### config.mk
export PLATFORM = asap7
export DESIGN_NAME = imm_gen_pipe
export DESIGN_NICKNAME = d
export VERILOG_FILES = /design/src/rtl/imm_gen_pipe_pkg.sv /design/src/rtl/imm_ext_core.sv /design/src/rtl/imm_gen_pipe.sv
export SDC_FILE = /design/constraint.sdc
export NUM_CORES = 1
export LEC_CHECK = 0
export ABC_AREA = 1
export BUFFER_PORTS_ARGS = -buffer_cell BUFx2_ASAP7_75t_R
export CAP_MARGIN = 40
export CORE_ASPECT_RATIO = 1.25
export CORE_MARGIN = 1
export CORE_UTILIZATION = 50
export CORNER = TC
export CTS_CLUSTER_SIZE = 14
export DETAILED_ROUTE_END_ITERATION = 8
export GPL_TIMING_DRIVEN = 0
export PLACE_DENSITY = 0.73
export SETUP_SLACK_MARGIN = 50.0
export SYNTH_ARGS = -nofsm -noshare
export SYNTH_HDL_FRONTEND = slang
export SYNTH_SLANG_ARGS = --single-unit
### constraint.sdc
# times in ps, capacitances in fF
create_clock -name clk -period 675 [get_ports clk]
set_clock_uncertainty 15 [all_clocks]
set_input_delay 202.5 -clock clk [delete_from_list [all_inputs] [get_ports clk]]
set_output_delay 202.5 -clock clk [all_outputs]
set_load 10 [all_outputs]
### src/rtl/imm_gen_pipe_pkg.sv
`default_nettype none
// ============================================================================
// Module      : imm_gen_pipe_pkg
// Description : Shared decode definitions for the immediate generator:
//               format select encoding, default widths and payload layout.
// Revision    : 1.0 - initial release
// ============================================================================
package imm_gen_pipe_pkg;

    localparam int XLEN_DEF  = 32;
    localparam int TAG_W_DEF = 8;

    // Immediate format select, encoded as the decoder drives ImmSrc
    typedef enum logic [2:0] {
        IMM_I   = 3'b000,
        IMM_S   = 3'b001,
        IMM_B   = 3'b010,
        IMM_J   = 3'b011,
        IMM_U   = 3'b100,
        IMM_Z   = 3'b101,
        IMM_SH  = 3'b110,
        IMM_ILL = 3'b111
    } imm_src_e;

    // Payload held in each buffer slot, at the default widths
    typedef struct packed {
        logic [XLEN_DEF-1:0]  imm;
        logic [TAG_W_DEF-1:0] tag;
        logic                 err;
    } imm_pay_t;

endpackage
`default_nettype wire

### src/rtl/imm_ext_core.sv
`default_nettype none
// ============================================================================
// Module      : imm_ext_core
// Description : Purely combinational immediate format mux; sign/zero extends
//               the selected instruction fields to XLEN and flags the
//               illegal select.
// Revision    : 1.0 - initial release
// ============================================================================
module imm_ext_core
    import imm_gen_pipe_pkg::*;
#(
    parameter int XLEN = XLEN_DEF
) (
    input  logic [31:0]     i_instr,
    input  imm_src_e        i_src,
    output logic [XLEN-1:0] o_imm,
    output logic            o_err
);

    logic [XLEN-1:0] w_u;
    logic [XLEN-1:0] w_sh;
    logic            w_unused;

    // Opcode bits never contribute to any immediate
    assign w_unused = &{1'b0, i_instr[6:0]};

    // U sign-extends above bit 31 and shamt gains a sixth bit on RV64
    generate
        if (XLEN == 64) begin : g_x64
            assign w_u  = {{32{i_instr[31]}}, i_instr[31:12], 12'b0};
            assign w_sh = {{(XLEN-6){1'b0}}, i_instr[25:20]};
        end else begin : g_x32
            assign w_u  = {i_instr[31:12], 12'b0};
            assign w_sh = {{(XLEN-5){1'b0}}, i_instr[24:20]};
        end
    endgenerate

    // Format mux; illegal select yields zero with the error flag raised
    always_comb begin
        o_imm = '0;
        o_err = 1'b0;
        case (i_src)
            IMM_I:   o_imm = {{(XLEN-12){i_instr[31]}}, i_instr[31:20]};
            IMM_S:   o_imm = {{(XLEN-12){i_instr[31]}}, i_instr[31:25], i_instr[11:7]};
            IMM_B:   o_imm = {{(XLEN-12){i_instr[31]}}, i_instr[7], i_instr[30:25],
                              i_instr[11:8], 1'b0};
            IMM_J:   o_imm = {{(XLEN-20){i_instr[31]}}, i_instr[19:12], i_instr[20],
                              i_instr[30:21], 1'b0};
            IMM_U:   o_imm = w_u;
            IMM_Z:   o_imm = {{(XLEN-5){1'b0}}, i_instr[19:15]};
            IMM_SH:  o_imm = w_sh;
            default: o_err = 1'b1;
        endcase
    end

endmodule
`default_nettype wire

### src/rtl/imm_gen_pipe.sv
`default_nettype none
// ============================================================================
// Module      : imm_gen_pipe
// Description : Pipelined immediate generator with valid/ready handshake,
//               2-entry skid buffer, flush and saturating illegal-select
//               counter.
// Revision    : 1.0 - initial release
// ============================================================================
module imm_gen_pipe
    import imm_gen_pipe_pkg::*;
#(
    parameter int XLEN     = XLEN_DEF,
    parameter int TAG_W    = TAG_W_DEF,
    parameter int ERRCNT_W = 8
) (
    input  logic                clk,
    input  logic                rst,
    input  logic                flush,
    input  logic                in_valid,
    output logic                in_ready,
    input  logic [31:0]         instr,
    input  logic [2:0]          ImmSrc,
    input  logic [TAG_W-1:0]    in_tag,
    output logic                out_valid,
    input  logic                out_ready,
    output logic [XLEN-1:0]     ImmExt,
    output logic [TAG_W-1:0]    out_tag,
    output logic                imm_err,
    output logic [ERRCNT_W-1:0] err_cnt
);

    // Slot layout matches imm_pay_t but follows this instance's widths
    typedef struct packed {
        logic [XLEN-1:0]  imm;
        logic [TAG_W-1:0] tag;
        logic             err;
    } pay_t;

    typedef enum logic [1:0] {
        ST_EMPTY = 2'd0,
        ST_ONE   = 2'd1,
        ST_FULL  = 2'd2
    } state_e;

    localparam logic [ERRCNT_W-1:0] c_ERR_MAX = '1;

    state_e                r_state;
    pay_t                  r_out;
    pay_t                  r_skid;
    logic                  r_in_ready;
    logic                  r_out_valid;
    logic [ERRCNT_W-1:0]   r_err_cnt;

    pay_t                  w_new;
    logic [XLEN-1:0]       w_imm;
    logic                  w_err;
    logic                  w_acc;
    logic                  w_con;

    imm_ext_core #(
        .XLEN (XLEN)
    ) u_core (
        .i_instr (instr),
        .i_src   (imm_src_e'(ImmSrc)),
        .o_imm   (w_imm),
        .o_err   (w_err)
    );

    assign w_new = {w_imm, in_tag, w_err};
    assign w_acc = in_valid && r_in_ready;
    assign w_con = r_out_valid && out_ready;

    // Skid FSM: out register presents, skid register absorbs one stalled entry
    always_ff @(posedge clk or posedge rst) begin
        if (rst) begin
            r_state     <= ST_EMPTY;
            r_out       <= '0;
            r_skid      <= '0;
            r_in_ready  <= 1'b1;
            r_out_valid <= 1'b0;
        end else if (flush) begin
            r_state     <= ST_EMPTY;
            r_in_ready  <= 1'b1;
            r_out_valid <= 1'b0;
        end else begin
            case (r_state)
                ST_EMPTY: begin
                    if (w_acc) begin
                        r_out       <= w_new;
                        r_out_valid <= 1'b1;
                        r_state     <= ST_ONE;
                    end
                end
                ST_ONE: begin
                    if (w_acc && !w_con) begin
                        r_skid     <= w_new;
                        r_in_ready <= 1'b0;
                        r_state    <= ST_FULL;
                    end else if (!w_acc && w_con) begin
                        r_out_valid <= 1'b0;
                        r_state     <= ST_EMPTY;
                    end else if (w_acc && w_con) begin
                        r_out <= w_new;
                    end
                end
                ST_FULL: begin
                    if (w_con) begin
                        r_out      <= r_skid;
                        r_in_ready <= 1'b1;
                        r_state    <= ST_ONE;
                    end
                end
                default: begin
                    r_state     <= ST_EMPTY;
                    r_in_ready  <= 1'b1;
                    r_out_valid <= 1'b0;
                end
            endcase
        end
    end

    // Count accepted illegal selects, flush or not, saturating at all-ones
    always_ff @(posedge clk or posedge rst) begin
        if (rst) begin
            r_err_cnt <= '0;
        end else if (w_acc && w_err && (r_err_cnt != c_ERR_MAX)) begin
            r_err_cnt <= r_err_cnt + 1'b1;
        end
    end

    assign in_ready  = r_in_ready;
    assign out_valid = r_out_valid;
    assign ImmExt    = r_out.imm;
    assign out_tag   = r_out.tag;
    assign imm_err   = r_out.err;
    assign err_cnt   = r_err_cnt;

endmodule
`default_nettype wire

**Word level (Yosys, flattened, before mapping)**

Cells that the tools add are included.

- Flip-flop bits (word level): 94
- Input bits: 48
- Output and inout bits: 51
- Logic and storage cells: 75

- Add/subtract/negate cells: 1
- Eq/ne operators: 22
- Multiplexer cells: 23
- Bitwise gates (word level): 1
- Reduce and logical (&&, ||, !) cells: 18

Operators with widths:

| cell | count |
|---|---|
| 32-bit case mux with 7 select lines | 1 |
| 41-bit two-way mux | 5 |
| 41-bit case mux with 3 select lines | 1 |
| 3-bit != test, second input constant | 5 |
| 2-bit != test, second input constant | 7 |
| 2-bit two-way mux | 5 |
| 3-bit equality test, second input constant | 3 |
| 3-bit AND reduction | 3 |
| 8-bit by 1-bit adder with 8-bit output, second input constant | 1 |
| 1-bit two-way mux | 8 |
| 8-bit != test, second input constant | 1 |
| 1-bit logical AND | 7 |
| 7-bit AND reduction | 1 |
| 7-bit OR reduction | 1 |
| 3-bit by 2-bit equality test with 1-bit output, second input constant | 2 |
| 1-bit case mux with 3 select lines | 2 |
| 2-bit case mux with 3 select lines | 1 |
| 4-bit != test, second input constant | 1 |
| 4-bit AND reduction | 1 |
| 3-bit by 1-bit equality test with 1-bit output, second input constant | 1 |
| 3-bit logical NOT | 1 |
| 3-bit nonzero test | 1 |
| 2-bit by 1-bit equality test with 1-bit output, second input constant | 1 |
| 2-bit equality test, second input constant | 1 |
| other kinds (3) | 4 |

**Depth between registers and ports, before layout**

Gate-level depths: netlist (run 1).

- Word-level depth: 7
- Gate-level depth with buffers: 9
- Gate-level depth less buffers: 7

**Modules after synthesis**

Synthesis (run 1) repeated with hierarchy kept, for this count alone.

- Cells, all modules: 585
- Area, all modules: 81.808 um^2

By module, submodules not included:

| module | times used | cells an instance | area an instance (um^2) | sequential area each (um^2) |
|---|---|---|---|---|
| imm_gen_pipe | 1 | 494 | 73.250 | 35.634 |
| imm_ext_core | 1 | 91 | 8.558 | 0.000 |

**Least setup slack after synthesis (run 1)**

Ideal clock, no wire load.

- Kind: in2reg
- Start: input port ImmSrc[0]
- End: register r_err_cnt[6] (netlist: err_cnt[6])
- Setup time: 22.2 ps
- Data arrival time: 362.3 ps
- Required time: 637.8 ps
- Slack: 275.5 ps
- Stages: 8
- Buffers on the path: 1
- Cell sequence: BUFx6f NAND2x2 NOR2x2 AND2x4 INVx3 AOI21x1 OR2x2 NAND2x2

- Cells in the longest elaborated chain, start to end: 5
- Elaborated cells on any way between the ends: 11
- Those cells by class: eq/ne (6); mux (1); reduce/logical (4)

Ends and longest elaborated chain:

| item | RTL line | RTL |
|---|---|---|
| from (decl) | imm_gen_pipe.sv:22 | `input logic [2:0] ImmSrc,` |
| 3-bit by 1-bit equality test with 1-bit output, or another cell as far along | imm_ext_core.sv:42 | `case (i_src)` |
| 7-bit OR reduction (no line) (*) | n/a |  |
| 1-bit two-way mux (*) | imm_ext_core.sv:42 |  |
| 1-bit logical AND (*) (2 in series) | imm_gen_pipe.sv:126 | `end else if (w_acc && w_err && (r_err_cnt != c_ERR_MAX)) begin` |
| to (signal assigned) | imm_gen_pipe.sv:127 | `r_err_cnt <= r_err_cnt + 1'b1;` |
| to (decl) | imm_gen_pipe.sv:52 | `logic [ERRCNT_W-1:0] r_err_cnt;` |

Every way passes the cells marked *; elsewhere a longest branch is shown, timed or not.
A chain may end at the register's enable or synchronous reset.

**Final worst setup path (run 1)**

- Start: register r_err_cnt[0] (netlist: err_cnt[0])
- End: output port err_cnt[0]

RTL lines:

| item | RTL line | RTL |
|---|---|---|
| to (decl) | imm_gen_pipe.sv:29 | `output logic [ERRCNT_W-1:0] err_cnt` |

No word-level cell between the ends.

==> run_summary.xml, run 1 <==
<?xml version="1.0" encoding="UTF-8"?>
<metrics>
  <group name="clock_network">
    <metric name="cts.root.buffer_cell" unit="">BUFx4</metric>
    <metric name="clkSinkCount" unit="">94</metric>
    <metric name="cts.path.max_buffers" unit="">2</metric>
    <metric name="clkLatencyLatePin" unit="ps">66</metric>
    <metric name="htreeDepth" unit="">3</metric>
    <metric name="clk_transition_reported_paths" unit="ps">28</metric>
    <metric name="cts_resized" unit="">0</metric>
    <metric name="tritoncts" unit="">built</metric>
    <metric name="post_cts.repair.setup_buffers" unit="">0</metric>
    <metric name="cts_hold_repair.buffers" unit="">0</metric>
    <metric name="tritoncts.num_buffers" unit="">9</metric>
  </group>
  <group name="logic_synthesis">
    <metric name="post_synth_num_cell_types" unit="">28</metric>
    <metric name="syn-mean-instance-area" unit="sq um">0.138</metric>
    <metric name="synth_top_area_cell" unit="">DFFASRHQNx1</metric>
    <metric name="yosys_warnings" unit="">1</metric>
    <metric name="fraction_of_synthesis_flops_using_an_asynchronous_set_or_reset_pin" unit="%">100</metric>
    <metric name="synthTopCellsByArea" unit="">DFFASRHQNx1 44%, NOR2x1 9.1%, NAND2x1 8.6%, AO21x1 8.4%, OAI21x1 7.7%</metric>
    <metric name="synth-main-ff-cell" unit="">DFFASRHQNx1</metric>
    <metric name="netlist_instances" unit="">582</metric>
    <metric name="ys_seq_area_share" unit="%">44.4</metric>
    <metric name="yosysTopAreaCellShare" unit="%">44.4</metric>
    <metric name="netlist_area_before_placement" unit="sq um">80.2</metric>
    <metric name="synth_seq_cells" unit="">94</metric>
  </group>
  <group name="timing">
    <metric name="fmax" unit="MHz">2290</metric>
    <metric name="timing.setup.tns" unit="ps">0</metric>
    <metric name="layout_min_cycle_time" unit="ps">436</metric>
    <metric name="final.period_utilization" unit="%">64.6</metric>
    <metric name="max_slew_margin" unit="%">73.8</metric>
    <metric name="timing_hold_violations_final" unit="">0</metric>
    <metric name="rsz_0062_raised_after_global_routing" unit="">false</metric>
    <metric name="final_number_of_max_transition_violations" unit="">0</metric>
    <metric name="setup_viol_count_final" unit="">0</metric>
    <metric name="timing_worst_slew_pin_value" unit="ps">83.9</metric>
  </group>
  <group name="floorplanning">
    <metric name="die_h" unit="um">16.2</metric>
    <metric name="core_area" unit="sq um">158</metric>
    <metric name="floorplan.rows" unit="">52</metric>
    <metric name="top_level_ports" unit="">99</metric>
    <metric name="die_area" unit="sq um">215</metric>
    <metric name="initial_core_util" unit="%">50.6</metric>
    <metric name="die_width" unit="um">13.3</metric>
  </group>
  <group name="drt">
    <metric name="drt-wirelength-per-cell" unit="um">1.86</metric>
    <metric name="drt_pre_antenna_iters" unit="">4</metric>
    <metric name="detail_route.wirelength" unit="um">1650</metric>
    <metric name="ant_nets" unit="">0</metric>
    <metric name="vias" unit="">5539</metric>
    <metric name="count_of_routing_violations_after_the_opening_detailed_route_iteration" unit="">136</metric>
    <metric name="drc" unit="">0</metric>
    <metric name="vias_per_cell" unit="">6.24</metric>
  </group>
  <group name="layout">
    <metric name="nFillCells" unit="">884</metric>
    <metric name="area_of_the_multi_input_gates" unit="sq um">37.1</metric>
    <metric name="area_delta_synth_final" unit="%">20.3</metric>
    <metric name="layoutNonFillerInstCount" unit="">887</metric>
    <metric name="post_route_cells_drive_above_1_share" unit="%">24.0</metric>
    <metric name="area.sequential" unit="sq um">35.6</metric>
    <metric name="nets" unit="">826</metric>
    <metric name="n_antenna_cell" unit="">0</metric>
    <metric name="final_core_util" unit="%">60.9</metric>
  </group>
  <group name="setup_path">
    <metric name="crit_chain" unit="">INVx1 -&gt; BUFx2</metric>
    <metric name="worst-r2r-cell-count" unit="">7</metric>
    <metric name="timing.critical_path.slowest_stage_cell" unit="">DFFASRHQNx1</metric>
    <metric name="path_max_fanout" unit="">3</metric>
    <metric name="crit_path_max_incr_delay" unit="ps">76</metric>
    <metric name="worst-path-stages" unit="">2</metric>
    <metric name="worst-setup-path-type" unit="">reg -&gt; out</metric>
    <metric name="worstPathRequired" unit="ps">458</metric>
    <metric name="cp_data_arrival_time" unit="ps">219</metric>
    <metric name="timing.critical_path.buf_inv" unit="">2</metric>
    <metric name="setup.worst_path.end_class" unit="">primary output</metric>
    <metric name="timing.critical_path.max_delay_family" unit="">flip-flops</metric>
    <metric name="critPathLaunchType" unit="">flip-flop</metric>
  </group>
  <group name="grt">
    <metric name="number_of_global_route_vias_before_repair" unit="">5440</metric>
    <metric name="grt_start_max_net_pins" unit="">39</metric>
    <metric name="grt_usage" unit="%">9.73</metric>
    <metric name="global_route_wire_length_before_repair" unit="um">2690</metric>
    <metric name="globalRouteOverflowTotal" unit="">0</metric>
  </group>
  <group name="run">
    <metric name="max_cap_violation_count" unit="">0</metric>
  </group>
  <group name="place">
    <metric name="dp_hpwl" unit="um">1290</metric>
    <metric name="place_congestion" unit="">0.564</metric>
    <metric name="place.detailed.instances" unit="">871</metric>
    <metric name="placement.io_buffers" unit="">90</metric>
  </group>
  <group name="pwr">
    <metric name="powerDensity" unit="mW/mm^2">9440</metric>
    <metric name="power.static_leakage" unit="uW">0.0672</metric>
    <metric name="ir_drop" unit="V">0.00495</metric>
    <metric name="power.total" unit="uW">910</metric>
  </group>
  <group name="min_path">
    <metric name="worst_hold_path_type" unit="">reg -&gt; reg</metric>
    <metric name="hold_path_depth" unit="">1</metric>
  </group>
  <group name="outcome">
    <metric name="status" unit="">finished, final reports clean</metric>
  </group>
</metrics>
==> power by group <==
part | switching [uW] | total, uW | internal, uW
logic | 338 | 502 | 164
clock network | 57.1 | 100 | 42.9
registers | 48.7 | 308 | 260
total | 444 | 910 | 467
==> cell usage in the layout, fill, tap and decap left out, drive strengths merged <==
cell type	synthesis	routed
OA21	12	12
NOR2	90	90
AOI22	1	1
INV	82	86
AND2	16	16
AO32	1	1
OR3	2	2
BUF	29	133
NAND3	7	7
NAND2	83	83
AO21	77	77
XOR2	1	1
NOR3	6	6
AOI21	18	18
OR2	2	2
OAI21	53	53
DFFASRHQN	94	94
AND3	6	6
TIEHI	1	94
AND4	1	1
==> worst reg2reg max path, stage delays in order, from the launching register on <==
cell and delay (ps):
DFFASRHQNx1 80, INVx3 24, NOR2x1 24, INVx1 17
OAI21x1 20, NAND2x2 28, BUFx2 45, OA21x2 34
==> synth_stat cells (6+ instances only) <==
master and instances:
NOR2x1 83, BUFx2 9, OA21x2 12, BUFx12f 6
INVx2 6, INVx1 73, AOI21x1 18, AND3x1 6
BUFx3 10, NOR2x2 7, NOR3x1 6, NAND2x1 79
AO21x1 77, NAND3x1 7, AND2x2 13, DFFASRHQNx1 94
OAI21x1 53
==> registers in the layout, indices dropped and copies added, names as in the netlist <==
name       cells
out_tag        8
r_skid        41
out_valid      1
in_ready       1
r_state        2
ImmExt        32
imm_err        1
err_cnt        8
==> cell type report <==
cell class / instances / area share [%]
Sequential cell: 94 / 36.9
Clock inverter: 4 / 0.348
Buffer: 29 / 3.82
Multi-Input combinational cell: 376 / 38.4
Tie cell: 94 / 4.26
Inverter: 82 / 3.93
Timing Repair Buffer: 92 / 7.59
Clock buffer: 12 / 1.53
Tap cell: 104 / 3.14
==> metrics by stage <==
stage,hold WS (ps),area [sq um],worst slack [ps]
after floorplan,38.7,84.3,98.9
after global placement,40.2,93.9,-11.0
after detailed placement,42.0,94.7,237
after CTS,41.5,96.5,236
final,41.0,96.5,239
after global routing,43.5,96.5,228
==> cell families (layout without fill, tap and decap cells) <==
logic type             count (synthesis)  after routing  synth area share (%)
AND/OR/NAND/NOR                      213            213                  25.4
AO/OA/AOI/OAI                        162            162                  20.6
other                                  1             94                0.0545
XOR/XNOR                               1              1                 0.218
buffers and inverters                111            219                  9.29
flip-flops                            94             94                  44.4
==> worst paths after layout <==
| path | start | to | slack (ps) |
|---|---|---|---|
| min reg2reg | err_cnt[7] | err_cnt[7] | 41 |
| min in group asynchronous | rst | out_tag[2] | 128 |
| max in group asynchronous | rst | in_ready | 394 |
| min | err_cnt[7] | err_cnt[7] | 41 |
| max reg2reg | r_state[0] | out_tag[4] | 372 |
| max | err_cnt[0] | err_cnt[0] | 239 |
==> per-layer routing <==
layer  vias up  wire length [um]  GRT usage [%]
M2        3022               581           20.8
M4          62               155           2.81
M5           0                51           2.95
M7           -                 0              0
M6           0                 0              0
M1        2121                 -              -
M3         334               864           20.9
Note: power is estimated with default switching activity, not from simulation.
==> run 2: changes to the inputs <==
--- a/config.mk
+++ b/config.mk
@@ -15,7 +15,7 @@
 export CTS_CLUSTER_SIZE = 14
 export DETAILED_ROUTE_END_ITERATION = 8
 export GPL_TIMING_DRIVEN = 0
-export PLACE_DENSITY = 0.73
+export PLACE_DENSITY = 0.76
 export SETUP_SLACK_MARGIN = 50.0
 export SYNTH_ARGS = -nofsm -noshare
 export SYNTH_HDL_FRONTEND = slang
==> constraint.sdc (replaced) <==
# times in ps, capacitances in fF
create_clock -name clk -period 400 [get_ports clk]
set_clock_uncertainty 15 [all_clocks]
set_input_delay 120 -clock clk [delete_from_list [all_inputs] [get_ports clk]]
set_output_delay 120 -clock clk [all_outputs]
set_load 10 [all_outputs]
==> run 2 against run 1 <==
Against the previous run:
- register-to-register slack worse by 270 ps
- worst setup slack got worse by 180 ps
- core utilization grew 0.22 points
- cell count grew 0.45%
- wire length down 3.1%
- combinational power grew 70%
- non-clock buffer count rose by 4
- worst hold slack got worse by 0.24 ps
- flip-flop and latch count stayed put
==> run_summary.xml, run 2 (synthesis results as in run 1) <==
<?xml version="1.0" encoding="UTF-8"?>
<metrics>
  <group name="outcome">
    <metric name="status" unit="">finished, final reports clean</metric>
  </group>
  <group name="pwr">
    <metric name="internal-power" unit="uW">773</metric>
    <metric name="power.net_switching" unit="uW">752</metric>
    <metric name="power.total" unit="uW">1530</metric>
    <metric name="p_seq_share" unit="%">34.0</metric>
    <metric name="power.combinational.fraction" unit="%">56.1</metric>
    <metric name="clock_power_share" unit="%">9.9</metric>
    <metric name="power.static_leakage" unit="uW">0.0674</metric>
    <metric name="switching_part_of_the_total" unit="%">49.3</metric>
    <metric name="powerDensity" unit="mW/mm^2">15800</metric>
    <metric name="ir_drop" unit="V">0.00732</metric>
  </group>
  <group name="layout">
    <metric name="flip_flop_count_of_the_largest_register_after_layout" unit="">41</metric>
    <metric name="post_route_cells_drive_above_1_share" unit="%">24.5</metric>
    <metric name="area_of_the_multi_input_gates" unit="sq um">37.1</metric>
    <metric name="final_cell_mix" unit="">97 x BUFx2, 94 x DFFASRHQNx1, 94 x TIEHIx1, 83 x NOR2x1, 79 x NAND2x1</metric>
    <metric name="layout.cells.most_common" unit="">BUFx2</metric>
    <metric name="final_core_util" unit="%">61.1</metric>
    <metric name="area.sequential" unit="sq um">35.6</metric>
    <metric name="largest_register" unit="">r_skid</metric>
    <metric name="nets" unit="">830</metric>
    <metric name="n_antenna_cell" unit="">0</metric>
    <metric name="area_delta_synth_final" unit="%">20.7</metric>
    <metric name="nFillCells" unit="">863</metric>
  </group>
  <group name="grt">
    <metric name="grt_usage" unit="%">9.28</metric>
    <metric name="grt_start_max_net_pins" unit="">47</metric>
    <metric name="global_route_wire_length_before_repair" unit="um">2590</metric>
    <metric name="number_of_global_route_vias_before_repair" unit="">5363</metric>
    <metric name="globalRouteOverflowTotal" unit="">0</metric>
  </group>
  <group name="floorplanning">
    <metric name="initial_core_util" unit="%">50.6</metric>
    <metric name="die_h" unit="um">16.2</metric>
    <metric name="core_area" unit="sq um">158</metric>
    <metric name="floorplan.rows" unit="">52</metric>
    <metric name="top_level_ports" unit="">99</metric>
    <metric name="die_area" unit="sq um">215</metric>
    <metric name="die_width" unit="um">13.3</metric>
  </group>
  <group name="clock_network">
    <metric name="tritoncts" unit="">built</metric>
    <metric name="htreeDepth" unit="">3</metric>
    <metric name="cts.path.max_buffers" unit="">2</metric>
    <metric name="clkLatencyLatePin" unit="ps">67</metric>
    <metric name="clkSinkCount" unit="">94</metric>
    <metric name="clk_transition_reported_paths" unit="ps">30</metric>
    <metric name="cts.root.buffer_cell" unit="">BUFx4</metric>
    <metric name="tritoncts.num_buffers" unit="">9</metric>
  </group>
  <group name="place">
    <metric name="placement.setup.worst_slack" unit="ps">44.9</metric>
    <metric name="place_congestion" unit="">0.531</metric>
    <metric name="dp_hpwl" unit="um">1250</metric>
    <metric name="placement.io_buffers" unit="">90</metric>
  </group>
  <group name="setup_path">
    <metric name="reg2reg_from" unit="">r_state[0]</metric>
    <metric name="critPathLaunchType" unit="">flip-flop</metric>
    <metric name="worst-setup-path-type" unit="">reg -&gt; out</metric>
    <metric name="cp_data_arrival_time" unit="ps">210</metric>
    <metric name="worstPathRequired" unit="ps">265</metric>
    <metric name="timing.rr.end" unit="">ImmExt[22]</metric>
    <metric name="ff2ff_setup_slack" unit="ps">98</metric>
    <metric name="worst-r2r-cell-count" unit="">7</metric>
    <metric name="path_max_fanout" unit="">3</metric>
    <metric name="setup.worst_path.end_class" unit="">primary output</metric>
  </group>
  <group name="run">
    <metric name="max_cap_violation_count" unit="">0</metric>
  </group>
  <group name="timing">
    <metric name="max_slew_margin" unit="%">72.4</metric>
    <metric name="final_number_of_max_transition_violations" unit="">0</metric>
    <metric name="fin_ws" unit="ps">55.0</metric>
    <metric name="layout_min_cycle_time" unit="ps">345</metric>
    <metric name="timing.setup.tns" unit="ps">0</metric>
    <metric name="timing_worst_slew_pin_value" unit="ps">88.2</metric>
    <metric name="fmax" unit="MHz">2900</metric>
    <metric name="setup_viol_count_final" unit="">0</metric>
    <metric name="final.period_utilization" unit="%">86.3</metric>
    <metric name="rsz_0062_raised_after_global_routing" unit="">true</metric>
    <metric name="timing_hold_violations_final" unit="">0</metric>
    <metric name="hold-worst-slack" unit="ps">40.7</metric>
  </group>
  <group name="drt">
    <metric name="detail_route.wirelength" unit="um">1600</metric>
    <metric name="count_of_routing_violations_after_the_opening_detailed_route_iteration" unit="">93</metric>
    <metric name="ant_nets" unit="">0</metric>
    <metric name="drt-wirelength-per-cell" unit="um">1.80</metric>
    <metric name="drc" unit="">0</metric>
    <metric name="vias_per_cell" unit="">6.25</metric>
    <metric name="drt_pre_antenna_iters" unit="">4</metric>
    <metric name="vias" unit="">5566</metric>
  </group>
  <group name="min_path">
    <metric name="timing.hold.worst_endpoint" unit="">err_cnt[7]</metric>
    <metric name="hold_path_depth" unit="">1</metric>
    <metric name="worst_hold_path_type" unit="">reg -&gt; reg</metric>
    <metric name="start_point_of_the_worst_min_delay_path" unit="">err_cnt[7]</metric>
  </group>
</metrics>
run 2: cell types whose count changed in the layout (fill, tap and decap cells not counted), sizes merged:
cell	change
BUF	+2
CKINVDC	+1
INV	+1
run 2: power by group through the flow:
stage / clock [uW] / sequential, uW / combinational (uW)
global route: 161 / 525 / 890
floorplan: 0 / 520 / 713
global placement: 0 / 526 / 840
finish: 152 / 518 / 855
detailed placement: 0 / 529 / 848
CTS: 153 / 520 / 853
run 2: metal layers:
layer,GRT usage (%),wire length [um],up-vias
M5,2.50,43,2
M1,-,-,2129
M4,2.63,151,53
M6,0,0,0
M2,20.6,573,3072
M7,0,0,-
M3,19.6,832,310
run 2: worst max path at each step:
| stage | slack [ps] | cells after the start | to | from |
|---|---|---|---|---|
| 3_3_place_gp | 11 | 2 | in_ready | rst |
| 4_1_cts | 49 | 2 | err_cnt[0] | err_cnt[0] |
| 6_report | 55 | 2 | err_cnt[0] | err_cnt[0] |
| 5_1_grt | 46 | 2 | err_cnt[0] | err_cnt[0] |
| 2_1_floorplan | 83 | 8 | err_cnt[6] | ImmSrc[0] |
| 3_5_place_dp | 45 | 9 | ImmExt[13] | in_valid |
run 2: area by class of cell:
class                      instances  area share, %
tap                              104           3.13
tie                               94           4.25
buffer                            29           3.81
sequential                        94           36.8
multi-input combinational        376           38.3
inverter                          82           3.93
clock buffer                      10           1.02
clock inverter                     6          0.783
timing repair buffer              96           7.97
run 2: critical path, cell delays in order (launching register included):
cell         delay [ps]
DFFASRHQNx1          74
INVx1                30
BUFx3                37
run 2: what timing repair did:
action | in CTS | in global routing
setup buffers | 0 | 4
pin swaps | 0 | 0
resized for setup | 3 | 1
endpoints found under the setup margin | 3 | 5
hold buffers | 0 | 0
run 2: per-stage QoR:
step                      instance area [sq um]  instances
after global placement                     93.9        869
after global routing                       96.8        891
final                                      96.8        891
after floorplan                            84.3        675
after CTS                                  96.5        887
after detailed placement                   94.7        871
==> run 3: changes to the inputs <==
--- a/config.mk
+++ b/config.mk
@@ -6,7 +6,7 @@
 export NUM_CORES = 1
 export LEC_CHECK = 0
 export ABC_AREA = 1
-export BUFFER_PORTS_ARGS = -buffer_cell BUFx2_ASAP7_75t_R
+export BUFFER_PORTS_ARGS = -buffer_cell BUFx4_ASAP7_75t_R
 export CAP_MARGIN = 40
 export CORE_ASPECT_RATIO = 1.25
 export CORE_MARGIN = 1
@@ -17,6 +17,7 @@
 export GPL_TIMING_DRIVEN = 0
 export PLACE_DENSITY = 0.76
 export SETUP_SLACK_MARGIN = 50.0
+export SKIP_LAST_GASP = 1
 export SYNTH_ARGS = -nofsm -noshare
 export SYNTH_HDL_FRONTEND = slang
 export SYNTH_SLANG_ARGS = --single-unit
==> run 3 against run 2 <==
Against the previous run:
- die area is the same
- flip-flop and latch count unchanged
- worst hold slack got worse by 1.1 ps
- count of clock-buffer cells in the layout is 2 higher
- non-clock buffer count down 2
- first-iteration DRC count is 13% higher
- critical path depth did not move
- combinational power is 5.1% higher
- power is 3.8% higher
- critical path type unchanged
==> run_summary.xml, run 3 (synthesis results as in run 1) <==
<?xml version="1.0" encoding="UTF-8"?>
<metrics>
  <group name="clock_network">
    <metric name="cts.root.buffer_cell" unit="">BUFx4</metric>
    <metric name="htreeDepth" unit="">3</metric>
    <metric name="tritoncts" unit="">built</metric>
    <metric name="tritoncts.num_buffers" unit="">9</metric>
    <metric name="cts.path.max_buffers" unit="">2</metric>
    <metric name="clkSinkCount" unit="">94</metric>
    <metric name="cts_hold_repair.buffers" unit="">0</metric>
    <metric name="clk_transition_reported_paths" unit="ps">30</metric>
    <metric name="clkLatencyLatePin" unit="ps">67</metric>
  </group>
  <group name="grt">
    <metric name="global_route_wire_length_before_repair" unit="um">2640</metric>
    <metric name="number_of_global_route_vias_before_repair" unit="">5349</metric>
    <metric name="grt_usage" unit="%">9.56</metric>
    <metric name="grt_start_max_net_pins" unit="">47</metric>
    <metric name="globalRouteOverflowTotal" unit="">0</metric>
  </group>
  <group name="pwr">
    <metric name="powerDensity" unit="mW/mm^2">16000</metric>
    <metric name="ir_drop" unit="V">0.00801</metric>
    <metric name="power.static_leakage" unit="uW">0.0727</metric>
    <metric name="power.total" unit="uW">1580</metric>
  </group>
  <group name="setup_path">
    <metric name="worst_setup_path_startpoint" unit="">err_cnt[6]</metric>
    <metric name="worst-path-stages" unit="">2</metric>
    <metric name="crit_path_max_incr_delay" unit="ps">77</metric>
    <metric name="ff2ff_setup_slack" unit="ps">99</metric>
    <metric name="worst-setup-path-type" unit="">reg -&gt; out</metric>
    <metric name="timing.rr.end" unit="">ImmExt[22]</metric>
    <metric name="reg2reg_from" unit="">r_state[0]</metric>
    <metric name="setup.worst_path.end_class" unit="">primary output</metric>
    <metric name="crit_end" unit="">err_cnt[6]</metric>
    <metric name="path_max_fanout" unit="">4</metric>
    <metric name="crit_chain" unit="">INVx2 -&gt; BUFx4</metric>
    <metric name="timing.critical_path.slowest_stage_cell" unit="">DFFASRHQNx1</metric>
    <metric name="timing.critical_path.max_delay_family" unit="">flip-flops</metric>
    <metric name="timing.critical_path.buf_inv" unit="">2</metric>
    <metric name="cp_data_arrival_time" unit="ps">207</metric>
    <metric name="worst-r2r-cell-count" unit="">7</metric>
    <metric name="worstPathRequired" unit="ps">265</metric>
    <metric name="critPathLaunchType" unit="">flip-flop</metric>
  </group>
  <group name="timing">
    <metric name="max_slew_margin" unit="%">72.7</metric>
    <metric name="final_number_of_max_transition_violations" unit="">0</metric>
    <metric name="final.period_utilization" unit="%">85.4</metric>
    <metric name="timing_hold_violations_final" unit="">0</metric>
    <metric name="hold-worst-slack" unit="ps">39.7</metric>
    <metric name="rsz_0062_raised_after_global_routing" unit="">false</metric>
    <metric name="timing.setup.tns" unit="ps">0</metric>
    <metric name="layout_min_cycle_time" unit="ps">342</metric>
    <metric name="fmax" unit="MHz">2930</metric>
    <metric name="timing_worst_slew_pin_value" unit="ps">87.4</metric>
    <metric name="setup_viol_count_final" unit="">0</metric>
  </group>
  <group name="floorplanning">
    <metric name="initial_core_util" unit="%">50.6</metric>
    <metric name="top_level_ports" unit="">99</metric>
    <metric name="core_area" unit="sq um">158</metric>
    <metric name="die_width" unit="um">13.3</metric>
    <metric name="die_area" unit="sq um">215</metric>
    <metric name="die_h" unit="um">16.2</metric>
    <metric name="floorplan.rows" unit="">52</metric>
  </group>
  <group name="layout">
    <metric name="final_cell_mix" unit="">99 x BUFx4, 94 x DFFASRHQNx1, 94 x TIEHIx1, 83 x NOR2x1, 79 x NAND2x1</metric>
    <metric name="n_antenna_cell" unit="">0</metric>
    <metric name="post_route_cells_drive_above_1_share" unit="%">24.3</metric>
    <metric name="largest_register" unit="">r_skid</metric>
    <metric name="layoutNonFillerInstCount" unit="">889</metric>
    <metric name="layout.cells.most_common" unit="">BUFx4</metric>
    <metric name="area_delta_synth_final" unit="%">23.7</metric>
    <metric name="nets" unit="">828</metric>
    <metric name="flip_flop_count_of_the_largest_register_after_layout" unit="">41</metric>
  </group>
  <group name="run">
    <metric name="max_cap_violation_count" unit="">0</metric>
  </group>
  <group name="min_path">
    <metric name="hold_path_depth" unit="">1</metric>
    <metric name="worst_hold_path_type" unit="">reg -&gt; reg</metric>
    <metric name="start_point_of_the_worst_min_delay_path" unit="">err_cnt[7]</metric>
  </group>
  <group name="drt">
    <metric name="count_of_routing_violations_after_the_opening_detailed_route_iteration" unit="">105</metric>
    <metric name="vias" unit="">5491</metric>
    <metric name="detail_route.wirelength" unit="um">1620</metric>
    <metric name="drt-wirelength-per-cell" unit="um">1.83</metric>
    <metric name="drc" unit="">0</metric>
    <metric name="ant_nets" unit="">0</metric>
    <metric name="vias_per_cell" unit="">6.18</metric>
    <metric name="drt_pre_antenna_iters" unit="">3</metric>
  </group>
  <group name="place">
    <metric name="place.detailed.instances" unit="">871</metric>
    <metric name="dp_hpwl" unit="um">1260</metric>
    <metric name="place_congestion" unit="">0.524</metric>
    <metric name="placement.io_buffers" unit="">90</metric>
  </group>
  <group name="outcome">
    <metric name="status" unit="">finished, final reports clean</metric>
  </group>
</metrics>
run 3: cell count changes in the layout (fill, tap and decap cells not counted), sizes merged:
cell / previous run / this run
INV: 87 / 86
CKINVDC: 1 / 0
run 3: how the worst min path moves through the flow:
| stage | endpoint | slack (ps) |
|---|---|---|
| CTS | err_cnt[7] | 39 |
| finish | err_cnt[7] | 40 |
| global route | err_cnt[7] | 40 |
| global placement | err_cnt[7] | 40 |
| detailed placement | err_cnt[7] | 40 |
| floorplan | err_cnt[7] | 39 |
run 3: cell type report:
type | instances | area (sq um)
fillers | 864 | 59.2
flip-flops and latches | 94 | 35.6
multi-input cells | 376 | 37.1
repair buffers | 94 | 10.1
clock buffers | 12 | 1.40
tie cells | 94 | 4.11
inverters | 82 | 3.81
plain buffers | 29 | 3.69
clock inverters | 4 | 0.335
well taps | 104 | 3.03
run 3: what timing repair did:
action | CTS | global route
setup buffers | 2 | 0
setup endpoints to repair | 3 | 0
resized for setup | 1 | 0
run 3: per-stage QoR:
| step | setup slack, ps | area, sq um | util (%) |
|---|---|---|---|
| 6_report | 58.4 | 99.2 | 62.6 |
| 2_1_floorplan | 83.0 | 84.3 | - |
| 3_5_place_dp | 39.7 | 97.3 | 61.4 |
| 3_3_place_gp | 4.09 | 96.5 | 60.9 |
| 4_1_cts | 57.2 | 99.2 | 62.6 |
| 5_1_grt | 51.0 | 99.2 | 62.6 |
run 3: metal layers:
| metal | up-vias | routed length, um | global-route usage (%) |
|---|---|---|---|
| M6 | 0 | 0 | 0 |
| M5 | 0 | 43 | 2.78 |
| M2 | 2993 | 582 | 21.8 |
| M3 | 324 | 840 | 20.0 |
| M7 | - | 0 | 0 |
| M1 | 2125 | - | - |
| M4 | 49 | 156 | 2.08 |
run 3: where the power goes:
part | switching, uW | internal (uW)
sequential | 80.1 | 438
combinational | 572 | 327
clock | 96.8 | 68.8
